--- src/rtl/div_32_bit.sv ---
// Sequential signed divider, non-restoring, one quotient bit per clock.
// rslt packs {remainder, quotient}; remainder follows the dividend's sign.
module div_32_bit #(
  parameter int WIDTH = 32
) (
  input  logic               clock,
  input  logic               clear,
  input  logic               start,
  input  logic [WIDTH-1:0]   x,
  input  logic [WIDTH-1:0]   y,
  output logic               busy,
  output logic               done,
  output logic               div_zero,
  output logic [2*WIDTH-1:0] rslt
);

  localparam int CW = $clog2(WIDTH) + 1;

  typedef enum logic [1:0] {IDLE, CALC, FIX} state_t;

  state_t           state;
  logic [WIDTH:0]   prem;
  logic [WIDTH-1:0] quo;
  logic [WIDTH-1:0] dvs_mag;
  logic [CW-1:0]    count;
  logic             sign_q;
  logic             sign_r;
  logic             y_zero;

  logic [WIDTH:0]   x_ext, y_ext, x_abs, y_abs;
  logic [WIDTH:0]   shifted, step_rem, fixed_rem;
  logic [WIDTH-1:0] rem_mag, quo_mag, rem_out, quo_out;

  // 33-bit negate so that the most negative operand yields magnitude 2^31
  always_comb begin
    x_ext = {x[WIDTH-1], x};
    y_ext = {y[WIDTH-1], y};
    x_abs = x[WIDTH-1] ? -x_ext : x_ext;
    y_abs = y[WIDTH-1] ? -y_ext : y_ext;
  end

  always_comb begin
    shifted   = {prem[WIDTH-1:0], quo[WIDTH-1]};
    step_rem  = prem[WIDTH] ? shifted + {1'b0, dvs_mag} : shifted - {1'b0, dvs_mag};
    fixed_rem = prem[WIDTH] ? prem + {1'b0, dvs_mag} : prem;
    // On divide by zero quo still holds |x|, so the signed remainder equals x
    rem_mag   = y_zero ? quo : fixed_rem[WIDTH-1:0];
    quo_mag   = y_zero ? '1 : quo;
    rem_out   = sign_r ? -rem_mag : rem_mag;
    quo_out   = (sign_q && !y_zero) ? -quo_mag : quo_mag;
  end

  always_ff @(posedge clock or negedge clear) begin
    if (!clear) begin
      state    <= IDLE;
      prem     <= '0;
      quo      <= '0;
      dvs_mag  <= '0;
      count    <= '0;
      sign_q   <= 1'b0;
      sign_r   <= 1'b0;
      y_zero   <= 1'b0;
      busy     <= 1'b0;
      done     <= 1'b0;
      div_zero <= 1'b0;
      rslt     <= '0;
    end else begin
      done <= 1'b0;
      case (state)
        IDLE: begin
          if (start) begin
            quo      <= x_abs[WIDTH-1:0];
            dvs_mag  <= y_abs[WIDTH-1:0];
            sign_q   <= x[WIDTH-1] ^ y[WIDTH-1];
            sign_r   <= x[WIDTH-1];
            y_zero   <= (y == '0);
            prem     <= '0;
            count    <= '0;
            busy     <= 1'b1;
            div_zero <= 1'b0;
            state    <= (y == '0) ? FIX : CALC;
          end
        end
        CALC: begin
          prem  <= step_rem;
          quo   <= {quo[WIDTH-2:0], ~step_rem[WIDTH]};
          count <= count + 1'b1;
          if (count == CW'(WIDTH - 1)) state <= FIX;
        end
        FIX: begin
          rslt     <= {rem_out, quo_out};
          div_zero <= y_zero;
          done     <= 1'b1;
          busy     <= 1'b0;
          state    <= IDLE;
        end
        default: state <= IDLE;
      endcase
    end
  end

endmodule

--- config.mk ---
export PLATFORM = asap7
export DESIGN_NAME = div_32_bit
export DESIGN_NICKNAME = d
export VERILOG_FILES = /design/src/rtl/div_32_bit.sv
export SDC_FILE = /design/constraint.sdc
export NUM_CORES = 1
export LEC_CHECK = 0
export ABC_AREA = 1
export BUFFER_PORTS_ARGS = -buffer_cell BUFx4_ASAP7_75t_R
export CAP_MARGIN = 25
export CORE_AREA = 2 2 33.8 34
export CORNER = BC
export CTS_CLUSTER_DIAMETER = 40
export DETAILED_ROUTE_END_ITERATION = 10
export DIE_AREA = 0 0 35.8 36
export GPL_TIMING_DRIVEN = 0
export SLEW_MARGIN = 30
export SYNTH_ARGS = -nofsm -noshare
export SYNTH_HDL_FRONTEND = slang
export SYNTH_SLANG_ARGS = --single-unit
export TNS_END_PERCENT = 50
--- constraint.sdc ---
# times in ps, capacitances in fF
create_clock -name clock -period 450 [get_ports clock]
set_input_delay 67.5 -clock clock [delete_from_list [all_inputs] [get_ports clock]]
set_output_delay 67.5 -clock clock [all_outputs]
set_load 5 [all_outputs]
## Word level (Yosys, flattened, before mapping)

Index checks and enable logic that the tools add are counted.

- Bitwise operators: 2
- Mux-type cells: 23
- Reduce and logical (&&, ||, !) cells: 10
- Equality and inequality tests: 5
- $add $sub $neg: 8

Operators by type and width:

| kind | number |
|---|---|
| 2-to-1 mux 32 bit | 8 |
| negator 32 bit | 4 |
| 2-to-1 mux 33 bit | 2 |
| case mux 33 bit (2 select lines) | 1 |
| case mux 32 bit (2 select lines) | 1 |
| adder 33 x 32 -> 33 bit | 1 |
| subtractor 33 x 32 -> 33 bit | 1 |
| adder 32 bit | 1 |
| logical NOT 32 bit | 1 |
| case mux 6 bit (2 select lines) | 1 |
| AND reduction 2 bit | 4 |
| adder 6 x 1 -> 6 bit, second input constant | 1 |
| == test 6 x 5 -> 1 bit, second input constant | 1 |
| 2-to-1 mux 2 bit | 3 |
| 2-to-1 mux 6 bit | 1 |
| != test 2 bit, second input constant | 2 |
| case mux 1 bit (2 select lines) | 2 |
| case mux 2 bit (2 select lines) | 1 |
| nonzero test 2 bit | 2 |
| 2-to-1 mux 1 bit | 3 |
| == test 2 x 1 -> 1 bit, second input constant | 1 |
| == test 2 bit, second input constant | 1 |
| logical NOT 2 bit | 1 |
| logical AND 1 bit | 1 |
| 3 further kinds | 3 |

- Bits of input ports: 67
- Register bits: 175
- Output and inout bits: 67

## Longest topological paths before layout

Gate-level depths: netlist of run 1.

- Depth after elaboration: 5
- Depth in mapped cells: 21

## Worst setup path after synthesis of run 1

No wires, ideal clock.

- Path type: register to register
- From: register dvs_mag[1]
- To: register rslt[58]
- Path buffers: 1
- Data arrival time: 341.7 ps
- Stages on the path, launching flop included: 19
- Required time: 434.6 ps
- Setup time: 15.4 ps
- Slack: 92.9 ps
- Cell sequence: DFFASRHQNx1 > BUFx4f > INVx1 > FAx1 > NOR2x1 > OAI21x1 > NAND3x1 > NOR2x1 > NAND3x1 > NOR2x1 > NAND2x2 > NOR2x2 > NAND2x2 > NOR3x2 > NAND2x1 > OAI21x1 > NAND2x1 > XNOR2x2 > OAI21x1

- Longest elaborated chain between the ends: 5

RTL lines:

| item | line | RTL |
|---|---|---|
| start, declared | 24 | `logic [WIDTH-1:0] dvs_mag;` |
| start signal, assigned | 73 | `dvs_mag <= y_abs[WIDTH-1:0];` |
| adder 32 bit (*) | 45 | `fixed_rem = prem[WIDTH] ? prem + {1'b0, dvs_mag} : prem;` |
| 2-to-1 mux 32 bit (*) | 45 |  |
| 2-to-1 mux 32 bit (*) | 47 | `rem_mag = y_zero ? quo : fixed_rem[WIDTH-1:0];` |
| negator 32 bit | 49 | `rem_out = sign_r ? -rem_mag : rem_mag;` |
| 2-to-1 mux 32 bit (*) | 49 |  |
| end signal, assigned | 91 | `rslt <= {rem_out, quo_out};` |
| end, declared | 14 | `output logic [2*WIDTH-1:0] rslt` |

Mark *: on every way between the ends. The rest lies on a longest branch, timed or not.
A chain may end at the register's enable or synchronous reset.

## Final worst setup path of run 1

- From: register prem[32]
- To: register quo[0]

- Longest elaborated chain between the ends: 3

RTL lines:

| item | line | RTL |
|---|---|---|
| start, declared | 22 | `logic [WIDTH:0] prem;` |
| start signal, assigned | 85 | `prem <= step_rem;` |
| 2-to-1 mux 33 bit | 44 | `step_rem = prem[WIDTH] ? shifted + {1'b0, dvs_mag} : shifted - {1'b0, dvs_mag};` |
| NOT 1 bit | 86 | `quo <= {quo[WIDTH-2:0], ~step_rem[WIDTH]};` |
| case mux 32 bit (2 select lines) | 69 | `case (state)` |
| end signal, assigned | 72 | `quo <= x_abs[WIDTH-1:0];` |
| end signal, assigned | 86 |  |
| end, declared | 23 | `logic [WIDTH-1:0] quo;` |

No other way between the ends.

==> impl_metrics.json, run 1 <==
{
  "dr.pass1.iters": 4,
  "synth_top_area_frac": 0.2278,
  "ant_nets": 0,
  "die_height_um": 36,
  "clk_pin_slew_ps": 12,
  "synth_common_cells": "INVx1 (387), NOR2x1 (313), NAND2x1 (279), AO21x1 (224), OAI21x1 (219)",
  "netlist_area_um2": 291.2,
  "ctsResizeCount": 0,
  "yosysWarnings": 1,
  "crit_start": "prem[32]$_DFFE_PN0P_",
  "tightest_slew_ps": 123.1,
  "finalHoldViolations": 0,
  "fmaxAchievable_mhz": 2489,
  "yosysTopAreaCell": "DFFASRHQNx1",
  "grt_pass1_vias": 19778,
  "nFillCells": 5007,
  "ys_types": 44,
  "worstPathArrival_ps": 447,
  "syn_inst": 2527,
  "seq_area_um2": 66.34,
  "port_buffers": 132,
  "hold_class": "in -> async",
  "num-nets-final": 2924,
  "clk_path_buf_depth": 2,
  "power.leakage_nw": 182.9,
  "dpl_cell_area_um2": 321.8,
  "cp-start-kind": "flop",
  "wl_m4_um": 699,
  "multiInputGateArea_um2": 195.6,
  "ir_drop_mv": 8.089,
  "yosysMostFrequentCell": "INVx1",
  "cp_cell_sequence": "BUFx4f, INVx1, BUFx3, BUFx2, AOI22x1, INVx1, FAx1, INVx1, NAND3x1, AOI21x1, AOI21x1, OAI21x1, NAND2x1, NAND2x1, NAND2x2, NOR2x1, OAI21x1, AOI21x1, OAI21x1",
  "cts_hold_buf": 0,
  "wl_mm": 8.151,
  "synth_area_leaders": "DFFASRHQNx1 (23%), NOR2x1 (9.4%), OAI21x1 (8.8%)",
  "layout-drive-gt1-share": 0.2395,
  "fin_crit_ps": 401.8,
  "fin_setup_tns_ps": 0,
  "cts-root-buf": "BUFx8",
  "wire_per_inst_um": 2.579,
  "dieWidth_um": 35.80,
  "cap_violations": 0,
  "vias_per_cell": 7.108,
  "powerDensity_nw_per_um2": 27960,
  "run_status": "complete, no violations",
  "area_delta_synth_final_pct": 13.37,
  "crit_type": "reg -> reg",
  "syn_avg_cell_area_um2": 0.1152,
  "grt_max_degree": 53,
  "worstPathMaxFanout": 10,
  "crit_required_ps": 495,
  "grt_overflow": 0,
  "setup_slack_ps": 48.18,
  "end_kind": "flop",
  "core-area_um2": 1001,
  "start_util": 0.2908,
  "clock_sinks": 175,
  "ys_seq_area_frac": 0.2278,
  "synthArstFlopShare": 1.000,
  "cts_max_level": 4,
  "cts_tree": "built",
  "dieArea_um2": 1289,
  "io_pins": 134,
  "track_usage": 0.07536,
  "synth-main-ff-cell": "DFFASRHQNx1",
  "synth.ff_latch_count": 175,
  "rsz0062_at_grt": "no",
  "timing.reg2reg.worst_path_depth": 19,
  "grt_pass1_wl_mm": 11.97,
  "slew_viol_final": 0,
  "setup_viol_count_final": 0,
  "post-route-drc-count": 0,
  "slowest_delay_ps": 42,
  "stdcell_area_um2": 330.1,
  "gp_congestion": 0.5989,
  "vias": 22469,
  "place_ws_ps": 59.17,
  "cts_buffers": 17,
  "rows": 117,
  "cts_post_setup_buffers_inserted": 0,
  "dp_hpwl_mm": 6.972,
  "period_share": 0.8929,
  "n_antenna_cell": 0,
  "r2r-start": "prem[32]$_DFFE_PN0P_",
  "slew_headroom": 0.6153,
  "slowest_stage": "DFFASRHQNx1",
  "skew_ps": 8.064,
  "drt_iter0_drc": 384,
  "clkLatencyLatePin_ps": 68,
  "wl_m3_mm": 3.826,
  "wl_m2_mm": 3.474
}
==> metrics by stage <==
step / hold slack, ps / cells / power (mW) / util
after floorplan: 36.87 / 2701 / 7.540 / -
after global placement: 38.22 / 3126 / 8.522 / 0.3204
after detailed placement: 38.57 / 3129 / 8.551 / 0.3214
after CTS: 5.533 / 3161 / 9.249 / 0.3297
after global routing: 0.2382 / 3161 / 9.594 / 0.3297
final: 4.683 / 3161 / 9.230 / 0.3297
==> worst max-delay path, delay by kind of cell (launching register included) <==
kind	cells	cell delay (ps)
AOI/OAI and AO/OA	7	120
DFF	1	42
adders and majority gates	1	16
and+or+nand+nor	5	78
buffers and inverters	6	111
==> metal layers <==
layer,up-vias,part of all wire,global-route usage
M4,110,0.086,0.01765
M3,1086,0.47,0.1463
M1,8590,-,-
M7,-,0,0
M5,0,0.019,0.01276
M6,0,0,0
M2,12683,0.43,0.1902
==> sequential cells by signal, summed over array words and instances (netlist names) <==
| signal | count |
|---|---|
| busy | 1 |
| count | 6 |
| div_zero | 1 |
| done | 1 |
| dvs_mag | 32 |
| prem | 33 |
| quo | 32 |
| rslt | 64 |
| sign_q | 1 |
| sign_r | 1 |
| state | 2 |
| y_zero | 1 |
==> cell families after synthesis <==
kind of cell,synth area share
AOI/OAI and AO/OA,0.2816
DFF,0.2278
xor gates and xnor gates,0.09163
buffers and inverters,0.1004
adders and majority gates,0.003655
other,0.0001502
and+or+nand+nor,0.2948
==> where the power goes <==
| group | internal (mW) | switching (mW) | total (mW) |
|---|---|---|---|
| logic | 3.01 | 4.28 | 7.29 |
| clock network | 0.393 | 0.296 | 0.689 |
| registers | 0.997 | 0.254 | 1.25 |
| total | 4.40 | 4.83 | 9.23 |
==> placed cells by master (no fill, tap or decap), types with 26 or more instances in the layout <==
cell type / Yosys / final
BUFx4: 0 / 131
BUFx2: 97 / 98
OA21x2: 51 / 51
XNOR2x2: 33 / 33
AO22x1: 28 / 28
AND4x1: 28 / 28
OAI21x1: 219 / 219
NAND3x1: 28 / 28
AND2x2: 85 / 85
AO21x1: 224 / 224
OAI22x1: 26 / 26
XOR2x2: 129 / 129
INVx1: 387 / 387
DFFASRHQNx1: 175 / 175
AND3x1: 49 / 49
NAND2x1: 279 / 279
TIEHIx1: 1 / 175
AOI21x1: 174 / 174
NOR3x1: 27 / 27
NOR2x1: 313 / 313
==> path summary, 6_finish.rpt <==
check / to / slack, ps
worst max-delay path: quo[0]$_DFFE_PN0P_ / 48
worst min-delay path: rslt[35]$_DFFE_PN0P_ / 5
worst max register to register: quo[0]$_DFFE_PN0P_ / 48
min in group clock: dvs_mag[0]$_DFFE_PN0P_ / 24
worst min register to register: rslt[7]$_DFFE_PN0P_ / 38
max in group asynchronous: dvs_mag[26]$_DFFE_PN0P_ / 308
==> cell type report <==
class                   count  share of cell area
repair buffers            135             0.04377
clock buffers              20             0.01753
clock inverters            12            0.007685
tie cells                 175             0.02319
multi-input cells        1815              0.5924
inverters                 398             0.05327
plain buffers             138             0.03529
flip-flops and latches    175              0.2010
well taps                 293             0.02588
Power figures use the tool's default switching activity.
==> inputs of run 2 (changes only) <==
--- a/config.mk
+++ b/config.mk
@@ -8,12 +8,15 @@
 export ABC_AREA = 1
 export BUFFER_PORTS_ARGS = -buffer_cell BUFx4_ASAP7_75t_R
 export CAP_MARGIN = 25
+export CELL_PAD_IN_SITES_DETAIL_PLACEMENT = 0
+export CELL_PAD_IN_SITES_GLOBAL_PLACEMENT = 1
 export CORE_AREA = 2 2 33.8 34
 export CORNER = BC
 export CTS_CLUSTER_DIAMETER = 40
 export DETAILED_ROUTE_END_ITERATION = 10
 export DIE_AREA = 0 0 35.8 36
 export GPL_TIMING_DRIVEN = 0
+export PLACE_DENSITY_LB_ADDON = 0.1
 export SLEW_MARGIN = 30
 export SYNTH_ARGS = -nofsm -noshare
 export SYNTH_HDL_FRONTEND = slang
==> run 2 against run 1 <==
Count of clock-buffer cells in the layout is 2 higher. Clock power barely moved. Hold slack gained 2.5 ps. Largest power group unchanged.
==> impl_metrics.json, run 2 (same netlist as run 1, synthesis figures left out) <==
{
  "fin_setup_tns_ps": 0,
  "worstPathMaxFanout": 10,
  "cts_max_level": 4,
  "wl_mm": 9.090,
  "slew_viol_final": 0,
  "end_kind": "flop",
  "gp_congestion": 0.5823,
  "cts_buffers": 17,
  "start_util": 0.2908,
  "clkLatencyLatePin_ps": 81,
  "fin_crit_ps": 412.7,
  "grt_overflow": 0,
  "cts-root-buf": "BUFx8",
  "dieArea_um2": 1289,
  "vias_per_cell": 7.099,
  "finalHoldViolations": 0,
  "reg_top3": "rslt x64, prem x33",
  "cts_tree": "built",
  "largest_reg_flops": 64,
  "setup_viol_count_final": 0,
  "clk_path_buf_depth": 2,
  "grt_pass1_wl_mm": 13.10,
  "worst_hold_slack_ps": 7.225,
  "grt_max_degree": 59,
  "area_delta_synth_final_pct": 12.98,
  "die_height_um": 36,
  "dr.pass1.iters": 4,
  "timing.reg2reg.worst_path_depth": 19,
  "powerDensity_nw_per_um2": 28260,
  "wire_per_inst_um": 2.873,
  "post-route-drc-count": 0,
  "r2r-start": "prem[32]$_DFFE_PN0P_",
  "rows": 117,
  "tightest_slew_ps": 170.1,
  "ant_nets": 0,
  "dieWidth_um": 35.80,
  "cap_violations": 0,
  "slew_headroom": 0.4684,
  "port_buffers": 132,
  "fmaxAchievable_mhz": 2423,
  "vias": 22460,
  "regMostFlops": "rslt",
  "drt_iter0_drc": 349,
  "power.leakage_nw": 182.9,
  "layout-drive-gt1-share": 0.2403,
  "r2r_setup_slack_ps": 37,
  "num-nets-final": 2927,
  "layout_commonest_cell": "INVx1",
  "p_total_mw": 9.298,
  "worstPathArrival_ps": 459,
  "reg2reg_to": "quo[0]$_DFFE_PN0P_",
  "clk_pin_slew_ps": 15,
  "n_antenna_cell": 0,
  "core-area_um2": 1001,
  "cp-start-kind": "flop",
  "crit_type": "reg -> reg",
  "grt_pass1_vias": 20312,
  "ctsResizeCount": 0,
  "skew_ps": 21.96,
  "clock_sinks": 175,
  "layout_common_cells": "INVx1 (387), NOR2x1 (313), NAND2x1 (279)",
  "crit_required_ps": 496,
  "rsz0062_at_grt": "no",
  "hold_class": "in -> async",
  "io_pins": 134,
  "ir_drop_mv": 5.321,
  "run_status": "complete, no violations",
  "period_share": 0.9171,
  "dp_hpwl_mm": 7.780,
  "track_usage": 0.08407
}
[run 2: cell types whose count changed in the layout (fill, tap and decap cells not counted), sizes merged]
| cell | previous run | this run |
|---|---|---|
| INV | 404 | 408 |
| BUF | 293 | 298 |
| CKINVDC | 6 | 0 |
[run 2: layout make-up]
type                            count  area [um2]
Tap cell                          293       8.544
Multi-Input combinational cell   1815       195.6
Buffer                            138       11.65
Inverter                          398       17.58
Fill cell                        5156       672.4
Sequential cell                   175       66.34
Clock inverter                     10      0.9185
Tie cell                          175       7.655
Clock buffer                       22       6.036
Timing Repair Buffer              138       14.70
[run 2: layer usage]
| layer | vias to the layer above | track usage | wire (um) |
|---|---|---|---|
| M1 | 8601 | - | - |
| M2 | 12842 | 0.2152 | 4110 |
| M3 | 922 | 0.1590 | 4187 |
| M4 | 95 | 0.02023 | 618 |
| M5 | 0 | 0.01600 | 174 |
| M6 | 0 | 0 | 0 |
| M7 | - | 0 | 0 |
[run 2: how the worst max path moves through the flow]
| stage | start | to | slack (ps) |
|---|---|---|---|
| CTS | prem[32]$_DFFE_PN0P_ | quo[0]$_DFFE_PN0P_ | 23 |
| global route | prem[32]$_DFFE_PN0P_ | quo[0]$_DFFE_PN0P_ | 16 |
| floorplan | dvs_mag[1]$_DFFE_PN0P_ | rslt[58]$_DFFE_PN0P_ | 93 |
| detailed placement | prem[32]$_DFFE_PN0P_ | quo[0]$_DFFE_PN0P_ | 46 |
| global placement | prem[32]$_DFFE_PN0P_ | quo[0]$_DFFE_PN0P_ | 47 |
| finish | prem[32]$_DFFE_PN0P_ | quo[0]$_DFFE_PN0P_ | 37 |
[run 2: power breakdown]
part / total (mW) / internal [mW] / switching (mW)
registers: 1.25 / 0.997 / 0.255
logic: 7.36 / 3.02 / 4.34
clock network: 0.687 / 0.407 / 0.280
[run 2: what timing repair did]
action / 4_1_cts / 5_1_grt
endpoints found under the hold margin: 20 / 8
setup buffers: 0 / 0
hold buffers: 2 / 1
[run 2: metrics by stage]
stage | std cells | area, um2 | setup slack (ps) | utilization
final | 3164 | 329.0 | 37.32 | 0.3285
after global routing | 3164 | 329.0 | 15.94 | 0.3285
after CTS | 3163 | 328.9 | 23.40 | 0.3285
after detailed placement | 3129 | 321.8 | 45.98 | 0.3214
after global placement | 3126 | 320.8 | 47.39 | 0.3204
after floorplan | 2701 | 298.8 | 92.93 | -
[run 2: critical path, stage by stage, from the launching register on]
cell and delay [ps]:
DFFASRHQNx1 44, BUFx4f 21, INVx1 10, BUFx3 22, BUFx2 32, AOI22x1 19, INVx1 11, FAx1 16
INVx1 14, NAND3x1 17, AOI21x1 13, AOI21x1 22, OAI21x1 17, NAND2x1 13, NAND2x1 21, NAND2x2 17
NOR2x1 11, OAI21x1 15, AOI21x1 17, OAI21x1 13
